--- src/rtl/stream_mac_cell_pkg.sv ---
// -----------------------------------------------------------------------------
// cell_package
// Shared definitions for the stream MAC cell family:
//   DATA_WIDTH / WINDEX_WIDTH : beat payload and weight-index widths
//   cellstruct                : one beat on the cell stream
//   activation_t              : output activation selector
//   saturate()                : clamp a wide signed value into DATA_WIDTH
// -----------------------------------------------------------------------------
package cell_package;

    localparam int DATA_WIDTH   = 8;
    localparam int WINDEX_WIDTH = 8;

    // Width of the operand accepted by saturate(); wide enough for any
    // accumulator this cell family builds.
    localparam int SAT_IN_WIDTH = 64;

    typedef struct packed {
        logic signed [DATA_WIDTH-1:0]   data;
        logic                           isValid;
        logic                           isFirst;
        logic                           isLast;
        logic                           isResult;
        logic        [WINDEX_WIDTH-1:0] wIndex;
    } cellstruct;

    typedef enum logic [0:0] {
        ACT_NONE = 1'b0,
        ACT_RELU = 1'b1
    } activation_t;

    // Clamp to [-2^(DATA_WIDTH-1), 2^(DATA_WIDTH-1)-1].
    function automatic logic signed [DATA_WIDTH-1:0] saturate(
        input logic signed [SAT_IN_WIDTH-1:0] value
    );
        logic signed [SAT_IN_WIDTH-1:0] max_v;
        logic signed [SAT_IN_WIDTH-1:0] min_v;
        max_v = (64'sd1 <<< (DATA_WIDTH - 1)) - 64'sd1;
        min_v = -max_v - 64'sd1;
        if (value > max_v) begin
            return max_v[DATA_WIDTH-1:0];
        end else if (value < min_v) begin
            return min_v[DATA_WIDTH-1:0];
        end else begin
            return value[DATA_WIDTH-1:0];
        end
    endfunction

endpackage

--- src/rtl/stream_mac_cell_result_fifo.sv ---
// -----------------------------------------------------------------------------
// result_fifo
// Synchronous circular-buffer FIFO holding finished cell results.
// Ports:
//   clock, reset : rising-edge clock, synchronous active-high reset
//   push, din    : write request and data (ignored when full unless popping)
//   pop, dout    : read request and current head (valid when !empty)
//   full, empty  : occupancy flags
//   count        : registered occupancy, 0..DEPTH
// Push and pop in the same cycle are accepted even when full.
// -----------------------------------------------------------------------------
module result_fifo #(
    parameter int WIDTH = 8,
    parameter int DEPTH = 4
) (
    input  logic                       clock,
    input  logic                       reset,
    input  logic                       push,
    input  logic                       pop,
    input  logic [WIDTH-1:0]           din,
    output logic [WIDTH-1:0]           dout,
    output logic                       full,
    output logic                       empty,
    output logic [$clog2(DEPTH+1)-1:0] count
);

    localparam int PTR_WIDTH = (DEPTH > 1) ? $clog2(DEPTH) : 1;
    localparam int CNT_WIDTH = $clog2(DEPTH + 1);
    localparam logic [PTR_WIDTH-1:0] LAST_SLOT  = PTR_WIDTH'(DEPTH - 1);
    localparam logic [CNT_WIDTH-1:0] FULL_COUNT = CNT_WIDTH'(DEPTH);

    logic [WIDTH-1:0]     mem_r [DEPTH];
    logic [PTR_WIDTH-1:0] wr_ptr_r;
    logic [PTR_WIDTH-1:0] rd_ptr_r;
    logic [CNT_WIDTH-1:0] count_r;
    logic                 full_s;
    logic                 empty_s;
    logic                 do_push_s;
    logic                 do_pop_s;

    // Advance a pointer with wrap at DEPTH (DEPTH need not be a power of two).
    function automatic logic [PTR_WIDTH-1:0] bump(input logic [PTR_WIDTH-1:0] ptr);
        return (ptr == LAST_SLOT) ? {PTR_WIDTH{1'b0}} : ptr + PTR_WIDTH'(1);
    endfunction

    // Flags and accepted operations; a pop frees the slot a full push needs.
    always_comb begin
        full_s    = (count_r == FULL_COUNT);
        empty_s   = (count_r == {CNT_WIDTH{1'b0}});
        do_pop_s  = pop & ~empty_s;
        do_push_s = push & (~full_s | do_pop_s);
    end

    // Storage array.
    always_ff @(posedge clock) begin
        if (reset) begin
            for (int i = 0; i < DEPTH; i++) begin
                mem_r[i] <= {WIDTH{1'b0}};
            end
        end else if (do_push_s) begin
            mem_r[wr_ptr_r] <= din;
        end
    end

    // Read/write pointers and occupancy counter.
    always_ff @(posedge clock) begin
        if (reset) begin
            wr_ptr_r <= {PTR_WIDTH{1'b0}};
            rd_ptr_r <= {PTR_WIDTH{1'b0}};
            count_r  <= {CNT_WIDTH{1'b0}};
        end else begin
            wr_ptr_r <= do_push_s ? bump(wr_ptr_r) : wr_ptr_r;
            rd_ptr_r <= do_pop_s  ? bump(rd_ptr_r) : rd_ptr_r;
            case ({do_push_s, do_pop_s})
                2'b10:   count_r <= count_r + CNT_WIDTH'(1);
                2'b01:   count_r <= count_r - CNT_WIDTH'(1);
                default: count_r <= count_r;
            endcase
        end
    end

    assign dout  = mem_r[rd_ptr_r];
    assign full  = full_s;
    assign empty = empty_s;
    assign count = count_r;

endmodule

--- src/rtl/stream_mac_cell.sv ---
// -----------------------------------------------------------------------------
// stream_mac_cell
// Accumulates a weighted dot product over framed vectors on the cell stream,
// forwards every input beat one cycle later, and injects each finished result
// (shifted, saturated, optionally ReLU'd) into the first idle stream slot.
// Ports:
//   clock, reset   : rising-edge clock, synchronous active-high reset
//   streamIn       : upstream beat
//   streamOut      : registered downstream beat (pass-through or result)
//   weightWrEn     : weight write strobe
//   weightWrIndex  : weight slot to write (out-of-range ignored)
//   weightWrData   : signed weight value
//   overflow       : sticky, set when a result is dropped on a full FIFO
//   pendingCount   : results waiting for an idle slot
// -----------------------------------------------------------------------------
module stream_mac_cell
    import cell_package::*;
#(
    parameter int          INPUT_VECTOR_SIZE = 3,
    parameter logic [INPUT_VECTOR_SIZE-1:0][DATA_WIDTH-1:0] WEIGHTS_INIT = '0,
    parameter int          CELL_ID           = 0,
    parameter activation_t ACTIVATION        = ACT_NONE,
    parameter int          OUT_SHIFT         = 0,
    parameter int          RESULT_FIFO_DEPTH = 4
) (
    input  logic                                   clock,
    input  logic                                   reset,
    input  cellstruct                              streamIn,
    output cellstruct                              streamOut,
    input  logic                                   weightWrEn,
    input  logic        [WINDEX_WIDTH-1:0]         weightWrIndex,
    input  logic signed [DATA_WIDTH-1:0]           weightWrData,
    output logic                                   overflow,
    output logic [$clog2(RESULT_FIFO_DEPTH+1)-1:0] pendingCount
);

    // Extra clog2 + 1 bits keep a full vector of extreme products from wrapping.
    localparam int ACC_WIDTH  = 2 * DATA_WIDTH + $clog2(INPUT_VECTOR_SIZE) + 1;
    localparam int PROD_WIDTH = 2 * DATA_WIDTH;
    localparam int CNT_WIDTH  = $clog2(RESULT_FIFO_DEPTH + 1);
    localparam logic [WINDEX_WIDTH:0]   VEC_SIZE   = (WINDEX_WIDTH + 1)'(INPUT_VECTOR_SIZE);
    localparam logic [WINDEX_WIDTH-1:0] RESULT_TAG = WINDEX_WIDTH'(CELL_ID);

    logic signed [DATA_WIDTH-1:0] weights_r [INPUT_VECTOR_SIZE];
    logic signed [ACC_WIDTH-1:0]  acc_r;
    cellstruct                    stream_out_r;
    logic                         overflow_r;

    logic                         index_ok_s;
    logic signed [DATA_WIDTH-1:0] weight_sel_s;
    logic signed [PROD_WIDTH-1:0] product_s;
    logic signed [ACC_WIDTH-1:0]  product_ext_s;
    logic signed [ACC_WIDTH-1:0]  sum_s;
    logic signed [ACC_WIDTH-1:0]  shifted_s;
    logic signed [DATA_WIDTH-1:0] saturated_s;
    logic signed [DATA_WIDTH-1:0] result_s;
    logic                         accumulate_s;
    logic                         push_s;
    logic                         pop_s;
    logic [DATA_WIDTH-1:0]        fifo_head_s;
    logic                         fifo_full_s;
    logic                         fifo_empty_s;
    logic [CNT_WIDTH-1:0]         fifo_count_s;
    cellstruct                    injected_s;

    // Weight lookup and product; an out-of-range index contributes zero.
    always_comb begin
        index_ok_s   = ({1'b0, streamIn.wIndex} < VEC_SIZE);
        weight_sel_s = {DATA_WIDTH{1'b0}};
        for (int i = 0; i < INPUT_VECTOR_SIZE; i++) begin
            weight_sel_s = (streamIn.wIndex == WINDEX_WIDTH'(i)) ? weights_r[i] : weight_sel_s;
        end
        if (index_ok_s) begin
            product_s = PROD_WIDTH'($signed(streamIn.data)) * PROD_WIDTH'(weight_sel_s);
        end else begin
            product_s = {PROD_WIDTH{1'b0}};
        end
    end

    // Running sum, output conditioning and FIFO handshake.
    always_comb begin
        accumulate_s  = streamIn.isValid & ~streamIn.isResult;
        product_ext_s = ACC_WIDTH'(product_s);
        if (streamIn.isFirst) begin
            sum_s = product_ext_s;
        end else begin
            sum_s = acc_r + product_ext_s;
        end
        shifted_s   = sum_s >>> OUT_SHIFT;
        saturated_s = saturate(SAT_IN_WIDTH'(shifted_s));
        if ((ACTIVATION == ACT_RELU) && saturated_s[DATA_WIDTH-1]) begin
            result_s = {DATA_WIDTH{1'b0}};
        end else begin
            result_s = saturated_s;
        end
        push_s = accumulate_s & streamIn.isLast;
        // Injection only uses idle slots, so push and pop never coincide here.
        pop_s  = ~streamIn.isValid & ~fifo_empty_s;
    end

    // Beat presented when a pending result is injected.
    always_comb begin
        injected_s          = '0;
        injected_s.data     = fifo_head_s;
        injected_s.isValid  = 1'b1;
        injected_s.isFirst  = 1'b0;
        injected_s.isLast   = 1'b0;
        injected_s.isResult = 1'b1;
        injected_s.wIndex   = RESULT_TAG;
    end

    // Weight table: reload on reset, runtime write otherwise.
    always_ff @(posedge clock) begin
        if (reset) begin
            for (int i = 0; i < INPUT_VECTOR_SIZE; i++) begin
                weights_r[i] <= WEIGHTS_INIT[i];
            end
        end else begin
            for (int i = 0; i < INPUT_VECTOR_SIZE; i++) begin
                if (weightWrEn && (weightWrIndex == WINDEX_WIDTH'(i))) begin
                    weights_r[i] <= weightWrData;
                end else begin
                    weights_r[i] <= weights_r[i];
                end
            end
        end
    end

    // Accumulator: isFirst restarts the sum, other data beats add to it.
    always_ff @(posedge clock) begin
        if (reset) begin
            acc_r <= {ACC_WIDTH{1'b0}};
        end else if (accumulate_s) begin
            acc_r <= sum_s;
        end else begin
            acc_r <= acc_r;
        end
    end

    // Sticky overflow when a result finds no room.
    always_ff @(posedge clock) begin
        if (reset) begin
            overflow_r <= 1'b0;
        end else if (push_s && fifo_full_s && !pop_s) begin
            overflow_r <= 1'b1;
        end else begin
            overflow_r <= overflow_r;
        end
    end

    // Output slot: upstream beats have priority, idle slots carry results.
    always_ff @(posedge clock) begin
        if (reset) begin
            stream_out_r <= '0;
        end else if (streamIn.isValid) begin
            stream_out_r <= streamIn;
        end else if (!fifo_empty_s) begin
            stream_out_r <= injected_s;
        end else begin
            stream_out_r <= '0;
        end
    end

    result_fifo #(
        .WIDTH (DATA_WIDTH),
        .DEPTH (RESULT_FIFO_DEPTH)
    ) u_result_fifo (
        .clock (clock),
        .reset (reset),
        .push  (push_s),
        .pop   (pop_s),
        .din   (result_s),
        .dout  (fifo_head_s),
        .full  (fifo_full_s),
        .empty (fifo_empty_s),
        .count (fifo_count_s)
    );

    assign streamOut    = stream_out_r;
    assign overflow     = overflow_r;
    assign pendingCount = fifo_count_s;

endmodule

--- config.mk ---
export PLATFORM = asap7
export DESIGN_NAME = stream_mac_cell
export DESIGN_NICKNAME = d
export VERILOG_FILES = /design/src/rtl/stream_mac_cell_pkg.sv /design/src/rtl/stream_mac_cell_result_fifo.sv /design/src/rtl/stream_mac_cell.sv
export SDC_FILE = /design/constraint.sdc
export NUM_CORES = 1
export LEC_CHECK = 0
export BUFFER_PORTS_ARGS = -buffer_cell BUFx2_ASAP7_75t_R
export CAP_MARGIN = 20
export CORE_ASPECT_RATIO = 0.8
export CORE_MARGIN = 1
export CORE_UTILIZATION = 35
export CORNER = BC
export DETAILED_ROUTE_END_ITERATION = 6
export PLACE_DENSITY = 0.64
export SETUP_SLACK_MARGIN = 30.0
export SYNTH_ARGS = -nofsm -noshare
export SYNTH_HDL_FRONTEND = slang
export SYNTH_SLANG_ARGS = --single-unit
--- constraint.sdc ---
# times in ps, capacitances in fF
create_clock -name clock -period 870 [get_ports clock]
set_input_delay 87 -clock clock [delete_from_list [all_inputs] [get_ports clock]]
set_output_delay 87 -clock clock [all_outputs]
set_load 1 [all_outputs]
# == Word level (Yosys, flattened, before mapping) ==
# Memories as Yosys holds them, arrays and structs flattened. A register that Yosys moved wholly into a read port is not among the register bits.
# Index checks and enable logic that the tools add are counted.
# word_totals
wordCells,104
in_bits,39
register_bits,47
ram_bits,56
memories,2
latch_bits,0
out_inout_bits,24
mem_bits_ro,0
# memory_table
name,depth,word_bits,rd,rd_clocked_by_memory_dff,wr,line_no,source
u_result_fifo.mem_r,4,8,1,1,4,stream_mac_cell_result_fifo.sv:32,logic [WIDTH-1:0] mem_r [DEPTH];
weights_r,3,8,3,0,3,stream_mac_cell.sv:44,logic signed [DATA_WIDTH-1:0] weights_r [INPUT_VECTOR_SIZE];
# classes
n_eq_ne,9
order_cmp,3
n_div,0
bitwise_logic,16
shifts,0
reduce_logical,11
addsub,5
mux,46
multipliers,1
# ops
operator,count
two-way mux 8 bit,12
two-way mux 20 bit,2
two-way mux 1 bit,24
adder 19 x 16 -> 19 bit,1
greater-than comparator 19 x 8 -> 1 bit (second input constant),1
< comparator 19 x 8 -> 1 bit (second input constant),1
two-way mux 19 bit,1
equality test 8 x 1 -> 1 bit (second input constant),2
equality test 8 x 2 -> 1 bit (second input constant),2
logical NOT 8 bit,2
multiplier 8 x 8 -> 16 bit,1
two-way mux 16 bit,1
two-way mux 2 bit,5
< comparator 8 x 2 -> 1 bit (second input constant),1
OR reduction 8 bit,1
OR 1 bit,7
equality test 2 bit (second input constant),3
one-hot mux 3 bit (2 select lines),1
bitwise AND 1 bit,5
logical AND 1 bit,5
adder 2 x 1 -> 2 bit (second input constant),2
NOT 1 bit,4
adder 3 x 1 -> 3 bit (second input constant),1
equality test 3 bit (second input constant),1
5 further kinds,5

# == Logic depth before layout (Yosys ltp) ==
# Gate-level depths: netlist of run 1.
# logic_depth
ltp_word,12
depth_mapped,36
ltp_nobuf,30

# == Modules after synthesis ==
# Synthesis of run 1 repeated with hierarchy kept, for this count alone.
# hier_totals
cells_unflattened,1123
area_unflattened_um2,133.407
# modules_own_cells
mod,cells_each,seq_area_each_um2,area_per_inst_um2,instances
stream_mac_cell,856,18.662,100.879,1
result_fifo,267,11.956,32.528,1

# == Worst setup path after synthesis of run 1 ==
# Ideal clock, no wire load.
# synth_path
path_type,in2reg
startpoint,input port streamIn[5] (netlist bit)
endpoint,memory u_result_fifo.mem_r[3][5]
path_stages,30
path_slack_ps,-21.9
path_buffers,3
arrival_ps,876.6
required_ps,854.7
cell_sequence,OR4x2 -> NOR2x1 -> OA21x2 -> BUFx6f -> BUFx2 -> AND2x2 -> AND3x1 -> FAx1 -> INVx1 -> AND2x2 -> FAx1 -> INVx1 -> FAx1 -> FAx1 -> INVx1 -> FAx1 -> INVx1 -> AND3x1 -> AO21x1 -> OR3x1 -> AOI211x1 -> AOI211x1 -> OA21x2 -> OR3x1 -> XOR2x2 -> OA211x2 -> AND4x1 -> BUFx3 -> OA21x2 -> AO221x2
# synth_lines
item,line_no,source
"start, declared",stream_mac_cell.sv:28,"input cellstruct streamIn,"
"end, declared",stream_mac_cell_result_fifo.sv:32,

==> metrics.txt, run 1 <==
Synth cell types=53; Root Driver=BUFx8; ys flop type=DFFHQNx1; hpwl dp=2120 um; CTS tree=done; Antenna Cells=0; routed wire length=2730 um; Resize count post-CTS=0; IO Port Bufs=62; most used cell along the critical path=MAJx2; die width=23.8 um; fraction of layout cells with a size suffix above 1=0.399; worst hold stages=2; IO Count=63; Rows=64; ys async rst share=0; leading area contributor after synthesis=DFFHQNx1; Final period util=0.922; data arrival time of the worst path=837 ps; Mapped Area=133 um2; LEAKAGE=100 nW; Hold Worst Slack=45.5 ps; slew margin rel.=0.360; setup ws final=67.9 ps; post-route antenna net violation count=0; status=finished clean; post-route design area=140 um2; Worst setup EP type=flop; Initial DRC Count=275; Max Slew Vio Count=0; Worst path slowest cell=FAx1; sequential share of the synthesized area=0.230; critical path startpoint category=primary input; Worst Hold End=u_result_fifo.mem_r[0][7]; Reg-to-Reg End=u_result_fifo.mem_r[3][0]; Hold Crit Class=reg2reg; gr busiest metal=M2; Area Growth Syn to Fin=5.15%; H-tree lvl count=3; worst setup path class=in2reg; CORE AREA=376 um2; clk buf depth=2; Max stage delay on crit path=72 ps; Yosys warnings=1; largest net degree at the start of global routing=60; Critical Path RT=905 ps; Hold Buf Count CTS=0; Setup Fix Bufs, Post-CTS=0; Critical Path Source=streamIn[0]; GR Layer Usage M3=0.130; syn nets=1184; Worst VDD drop=1160 uV; Final Hold Vio Count=0; top cells by area, synth=DFFHQNx1 23%, FAx1 6.8%, OA211x2 6.2%; Final GP Congestion=0.562; worst r2r path cells=27; Num Clock Sinks=105; # DRC=0; Worst R2R Start=weights_r[1][1]; Max Cap Violations=0; flop2flop setup slack=107 ps; hold_sp=u_result_fifo.mem_r[0][7]; Max Fclk=1250 MHz; # setup viols final=0; Clk Latency, worst-skew pair=46 ps; overall routing resource usage=0.0717; Die Y-Extent=19.4 um; pre-CTS setup slack=-2.60 ps; vias in the first global route=8746; Max FO, Critical Path=18; post-synthesis cell count=1101; vias after detailed routing=9602; skew final=5.20 ps; M2 Use GR=0.186; Die ar.=462 um2; CTS clock-pin slew for the worst setup and hold paths=15 ps; worst slew pin tran=205 ps; fin nets=1202; CTS buffer count=9; Final min period=802 ps; DRT Pass-1 Iters=4; Global Route M4 Usage=0.0215; syn_area_per_cell=0.121 um2; via-per-instance ratio=7.67; Starting Density=0.353; Yosys top cell area share=0.230; DP Area=136 um2; RSZ-0062 raised after global routing=no; Yosys reg bits=105; Routed WL per cell=2.18 um; Pwr Density=2820 mW/mm2; grt total ovfl=0; first-pass GRT wire length=4380 um
==> critical path, delay by kind of cell <==
kind,cells,cell delay (ps)
xor+xnor,3,84
simple gates,4,96
fa+ha+maj,10,306
buf+inv,4,78
compound gates,7,170
==> per-stage QoR <==
stage           util  std cells  TNS (ps)  total power, mW
2_1_floorplan      -       1101         0            0.253
3_3_place_gp   0.363       1232         0            0.263
3_5_place_dp   0.363       1232     -8.61            0.263
4_1_cts        0.371       1248         0            0.397
5_1_grt        0.372       1252         0            0.405
6_report       0.372       1252         0            0.395
==> synthesized netlist by cell type (2+ instances only) <==
cell / count
BUFx4f: 2
OAI22x1: 2
AOI211x1: 6
OR4x1: 14
AND5x1: 2
FAx1: 44
BUFx3: 4
NAND2x1: 80
AND3x1: 51
AO211x2: 11
NAND2x2: 2
NOR3x1: 4
AO21x2: 4
MAJx2: 20
INVx1: 147
OA222x2: 2
BUFx6f: 8
AO21x1: 67
AO31x2: 2
OAI21x1: 25
XNOR2x1: 6
OA221x2: 2
AND2x2: 82
OR5x1: 3
OR2x2: 13
AO221x2: 5
AOI21x1: 14
XOR2x2: 19
BUFx2: 54
OR3x1: 39
NOR2x1: 32
DFFHQNx1: 105
AO32x1: 15
AND3x2: 2
OA211x2: 71
OA31x2: 6
NAND3x1: 2
OA21x2: 60
AND4x1: 14
XNOR2x2: 47
==> registers in the layout, indices dropped and copies added (netlist names), named ones only <==
name                    count
u_result_fifo.mem_r        32
overflow                    1
u_result_fifo.wr_ptr_r      2
weights_r                  24
u_result_fifo.rd_ptr_r      2
u_result_fifo.count         3
streamOut                  20
acc_r                      19
==> placed cells by master (no fill, tap or decap), types with 39 or more instances in the layout <==
master,instances
INVx1,147
BUFx2,62
AND2x2,80
AO21x1,67
XNOR2x2,47
AND3x1,51
FAx1,44
OR3x1,39
OA211x2,71
NAND2x1,80
DFFHQNx1,105
OA21x2,60
==> report_power, final <==
group / internal [mW] / switching (mW) / leakage [nW] / total [mW]
Combinational: 0.0279 / 0.0347 / 80.9 / 0.0627
Clock: 0.0671 / 0.0706 / 2.24 / 0.138
Sequential: 0.188 / 0.00590 / 17.2 / 0.194
Total: 0.283 / 0.111 / 100 / 0.395
==> cell type report <==
| type | instances | area (um2) |
|---|---|---|
| fillers | 1777 | 236 |
| flip-flops and latches | 105 | 30.6 |
| repair buffers | 75 | 5.66 |
| multi-input cells | 779 | 90.2 |
| clock buffers | 11 | 2.04 |
| clock inverters | 5 | 0.933 |
| well taps | 128 | 3.73 |
| inverters | 149 | 6.58 |
==> layer usage <==
layer | routed length, um | share of wire | up-vias
M5 | 50 | 0.018 | 0
M6 | 0 | 0 | 0
M3 | 1230 | 0.45 | 514
M4 | 272 | 0.10 | 48
M2 | 1180 | 0.43 | 5357
M7 | 0 | 0 | -
M1 | - | - | 3683
==> worst max-delay path by stage <==
stage | to | slack, ps | cells past startpoint
2_1_floorplan | u_result_fifo.mem_r[3][5] | 7 | 30
3_3_place_gp | u_result_fifo.mem_r[3][1] | 6 | 28
4_1_cts | u_result_fifo.mem_r[3][1] | 50 | 28
5_1_grt | u_result_fifo.mem_r[3][1] | 41 | 28
3_5_place_dp | u_result_fifo.mem_r[3][1] | -3 | 28
6_report | u_result_fifo.mem_r[3][0] | 68 | 28
==> cells by family after synthesis <==
kind of cell / share of synthesized area
simple gates: 0.236
compound gates: 0.265
buf+inv: 0.0922
flops: 0.230
xor+xnor: 0.0888
fa+ha+maj: 0.0873
Power figures use the tool's default switching activity.
==> inputs of run 2 (changes only) <==
Settings changed: PLACE_DENSITY 0.64 to 0.63.
==> metrics.txt, run 2 (synthesis gave the netlist of run 1 again) <==
Antenna Cells=0; Clk Latency, worst-skew pair=45 ps; grt total ovfl=0; vias in the first global route=8607; hpwl dp=2080 um; most used cell along the critical path=MAJx2; dpl cells=1235; setup ws final=59.1 ps; Final min period=811 ps; data arrival time of the worst path=846 ps; Max FO, Critical Path=18; filler instances=1780; skew final=4.37 ps; Hold Buf Count CTS=0; CORE AREA=376 um2; max reg flops=32; CTS buffer count=9; Critical Path RT=905 ps; setup TNS=0 ps; Routed WL per cell=2.17 um; Area Growth Syn to Fin=5.06%; overall routing resource usage=0.0713; most flop-heavy register=u_result_fifo.mem_r; CTS clock-pin slew for the worst setup and hold paths=15 ps; Post-Layout Cell Count=1251; Die ar.=462 um2; H-tree lvl count=3; Die Y-Extent=19.4 um; Layout Utilization=0.371; Max stage delay on crit path=71 ps; slew margin rel.=0.362; routed wire length=2710 um; CTS tree=done; vias after detailed routing=9572; Max Cap Violations=0; Resize count post-CTS=0; Final Hold Vio Count=0; Worst path slowest cell=FAx1; Starting Density=0.353; Rows=64; critical path startpoint category=primary input; worst slew pin tran=204 ps; commonest non-fill, non-tap cell in the layout=INVx1; DRT Pass-1 Iters=4; Initial DRC Count=251; pre-CTS setup slack=4.10 ps; IO Count=63; largest net degree at the start of global routing=57; Final GP Congestion=0.571; IO Port Bufs=62; Setup Fix Bufs, Post-CTS=0; fraction of layout cells with a size suffix above 1=0.399; overall power=404 uW; Final period util=0.932; Worst VDD drop=1720 uV; Max Fclk=1230 MHz; Num Clock Sinks=105; via-per-instance ratio=7.65; most frequent cells in the layout=147 x INVx1, 105 x DFFHQNx1, 80 x AND2x2, 80 x NAND2x1, 71 x OA211x2; Root Driver=BUFx8; fin nets=1203; Pwr Density=2890 mW/mm2; clk buf depth=2; die width=23.8 um; RSZ-0062 raised after global routing=no; post-route antenna net violation count=0; # DRC=0; Max Slew Vio Count=0; status=finished clean; worst setup path class=in2reg; first-pass GRT wire length=4350 um; # setup viols final=0; Worst setup EP type=flop; LEAKAGE=101 nW; Hold Crit Class=reg2reg
run 2: changes by cell type in the layout (fill, tap and decap cells not counted), sizes merged:
cell and change:
CKINVDC -2, INV -3, BUF +4
run 2: metal layers:
metal	routed length, um	global-route usage	share of wire
M7	0	0	0
M6	0	0	0
M3	1240	0.130	0.46
M5	50	0.0110	0.018
M4	229	0.0189	0.084
M2	1200	0.188	0.44
run 2: area by class of cell:
type,instances,area (um2),area share
Multi-Input combinational cell,779,90.2,0.646
Sequential cell,105,30.6,0.219
Tap cell,128,3.73,0.0267
Timing Repair Buffer,76,5.74,0.0411
Inverter,149,6.58,0.0471
Clock buffer,14,2.76,0.0197
run 2: metrics by stage:
stage	hold WS, ps	instance area [um2]
4_1_cts	45.3	139
6_report	45.3	140
5_1_grt	47.4	140
2_1_floorplan	42.9	134
3_3_place_gp	44.3	137
3_5_place_dp	45.0	137
run 2: path summary, 6_finish.rpt:
| kind | slack (ps) | startpoint | depth (start not counted) | end |
|---|---|---|---|---|
| worst min-delay path | 45 | u_result_fifo.mem_r[0][7] | 2 | u_result_fifo.mem_r[0][7] |
| worst max register to register | 105 | weights_r[1][2] | 28 | u_result_fifo.mem_r[3][1] |
| worst max-delay path | 59 | streamIn[0] | 29 | u_result_fifo.mem_r[3][1] |
| worst min register to register | 45 | u_result_fifo.mem_r[0][7] | 2 | u_result_fifo.mem_r[0][7] |
run 2: critical path: cells and delay by family:
kind	cells	cell delay (ps)
simple gates	4	95
fa+ha+maj	10	302
xor+xnor	3	85
compound gates	7	165
buf+inv	5	96
run 2: power by group:
| group | internal [mW] | switching (mW) | total, mW |
|---|---|---|---|
| clock network | 0.0844 | 0.0620 | 0.146 |
| registers | 0.189 | 0.00584 | 0.194 |
| logic | 0.0280 | 0.0348 | 0.0629 |
| total | 0.301 | 0.103 | 0.404 |
==> inputs of run 3 (changes only) <==
Settings changed: CTS_BUF_LIST set to BUFx8_ASAP7_75t_R.
==> metrics.txt, run 3 (synthesis gave the netlist of run 1 again) <==
DRT Pass-1 Iters=4; skew final=4.44 ps; flop2flop setup slack=104 ps; LEAKAGE=99.9 nW; via-per-instance ratio=7.57; most used cell along the critical path=MAJx2; overall power=378 uW; Max Cap Violations=0; Hold Buf Count CTS=0; commonest non-fill, non-tap cell in the layout=INVx1; CORE AREA=376 um2; setup TNS=0 ps; Num Clock Sinks=105; post-route design area=139 um2; fraction of layout cells with a size suffix above 1=0.398; most frequent cells in the layout=148 x INVx1, 105 x DFFHQNx1, 80 x AND2x2, 80 x NAND2x1, 71 x OA211x2; # DRC=0; post-route antenna net violation count=0; M2 WL=1190 um; Routed WL per cell=2.17 um; H-tree lvl count=3; IO Count=63; Die Y-Extent=19.4 um; IO Port Bufs=62; die width=23.8 um; Worst setup EP type=flop; Initial DRC Count=277; Hold Worst Slack=45.3 ps; vias after detailed routing=9476; status=finished clean; # setup viols final=0; Worst VDD drop=1440 uV; Final min period=812 ps; largest net degree at the start of global routing=57; Final Hold Vio Count=0; Critical Path RT=904 ps; Final period util=0.933; hpwl dp=2080 um; most flop-heavy register=u_result_fifo.mem_r; DP Area=137 um2; Area Growth Syn to Fin=4.60%; data arrival time of the worst path=846 ps; Max Slew Vio Count=0; Die ar.=462 um2; Starting Density=0.353; CTS clock-pin slew for the worst setup and hold paths=14 ps; Max stage delay on crit path=71 ps; Worst path slowest cell=FAx1; Final GP Congestion=0.571; CTS buffer count=9; Pwr Density=2720 mW/mm2; fin nets=1203; Max Fclk=1230 MHz; Max FO, Critical Path=18; WL M3=1250 um; M4 wire length=224 um; CTS tree=done; first-pass GRT wire length=4360 um; worst setup path class=in2reg; vias in the first global route=8636; clk buf depth=2; overall routing resource usage=0.0714; slew margin rel.=0.361; Root Driver=BUFx8; routed wire length=2720 um; Antenna Cells=0; Clk Latency, worst-skew pair=45 ps; grt total ovfl=0; critical path startpoint category=primary input; Hold Crit Class=reg2reg; Rows=64; max reg flops=32; RSZ-0062 raised after global routing=no; worst slew pin tran=205 ps
## run 3: changes by cell type in the layout (fill, tap and decap cells not counted)
cell    change
INVx4       +2
BUFx2       -1
BUFx8       +2
INVx1       +1
BUFx4f      -2
BUFx24      -2
## run 3: path summary, 6_finish.rpt
| path | start | end | depth (start not counted) |
|---|---|---|---|
| worst max register to register | weights_r[1][2] | u_result_fifo.mem_r[3][1] | 28 |
| worst min register to register | u_result_fifo.mem_r[0][7] | u_result_fifo.mem_r[0][7] | 2 |
| worst max-delay path | streamIn[0] | u_result_fifo.mem_r[3][1] | 29 |
| worst min-delay path | u_result_fifo.mem_r[0][7] | u_result_fifo.mem_r[0][7] | 2 |
## run 3: per-stage QoR
step | utilization | std cells | worst slack (ps)
after floorplan | - | 1101 | 6.52
after global placement | 0.364 | 1235 | 13.4
after detailed placement | 0.364 | 1235 | 4.10
after CTS | 0.369 | 1249 | 53.3
after global routing | 0.370 | 1251 | 32.2
final | 0.370 | 1251 | 58.4
## run 3: area by class of cell
class / instances / area [um2]
multi-input cells: 779 / 90.2
fillers: 1786 / 237
flip-flops and latches: 105 / 30.6
clock buffers: 11 / 1.92
repair buffers: 76 / 5.74
well taps: 128 / 3.73
clock inverters: 3 / 0.219
inverters: 149 / 6.58
## run 3: worst max-delay path, delay by kind of cell
| family | cells | cell delay (ps) |
|---|---|---|
| adder cells (fa/ha/maj) | 10 | 302 |
| XOR/XNOR | 3 | 85 |
| AO/OA/AOI/OAI | 7 | 165 |
| buffers and inverters | 5 | 96 |
| AND/OR/NAND/NOR | 4 | 95 |
## run 3: per-layer routing
layer / global-route usage / share of wire
M2: 0.188 / 0.44
M5: 0.0116 / 0.018
M6: 0 / 0.0011
M3: 0.130 / 0.46
M7: 0 / 0
M4: 0.0184 / 0.082
## run 3: timing repair
item | 4_1_cts | 5_1_grt
setup endpoints to repair | 0 | 5
gates resized for setup | 0 | 0
setup buffers | 0 | 2
## run 3: report_power, final
part / total [mW] / switching (mW) / internal (mW)
logic: 0.0628 / 0.0348 / 0.0280
registers: 0.195 / 0.00584 / 0.189
clock network: 0.121 / 0.0620 / 0.0588
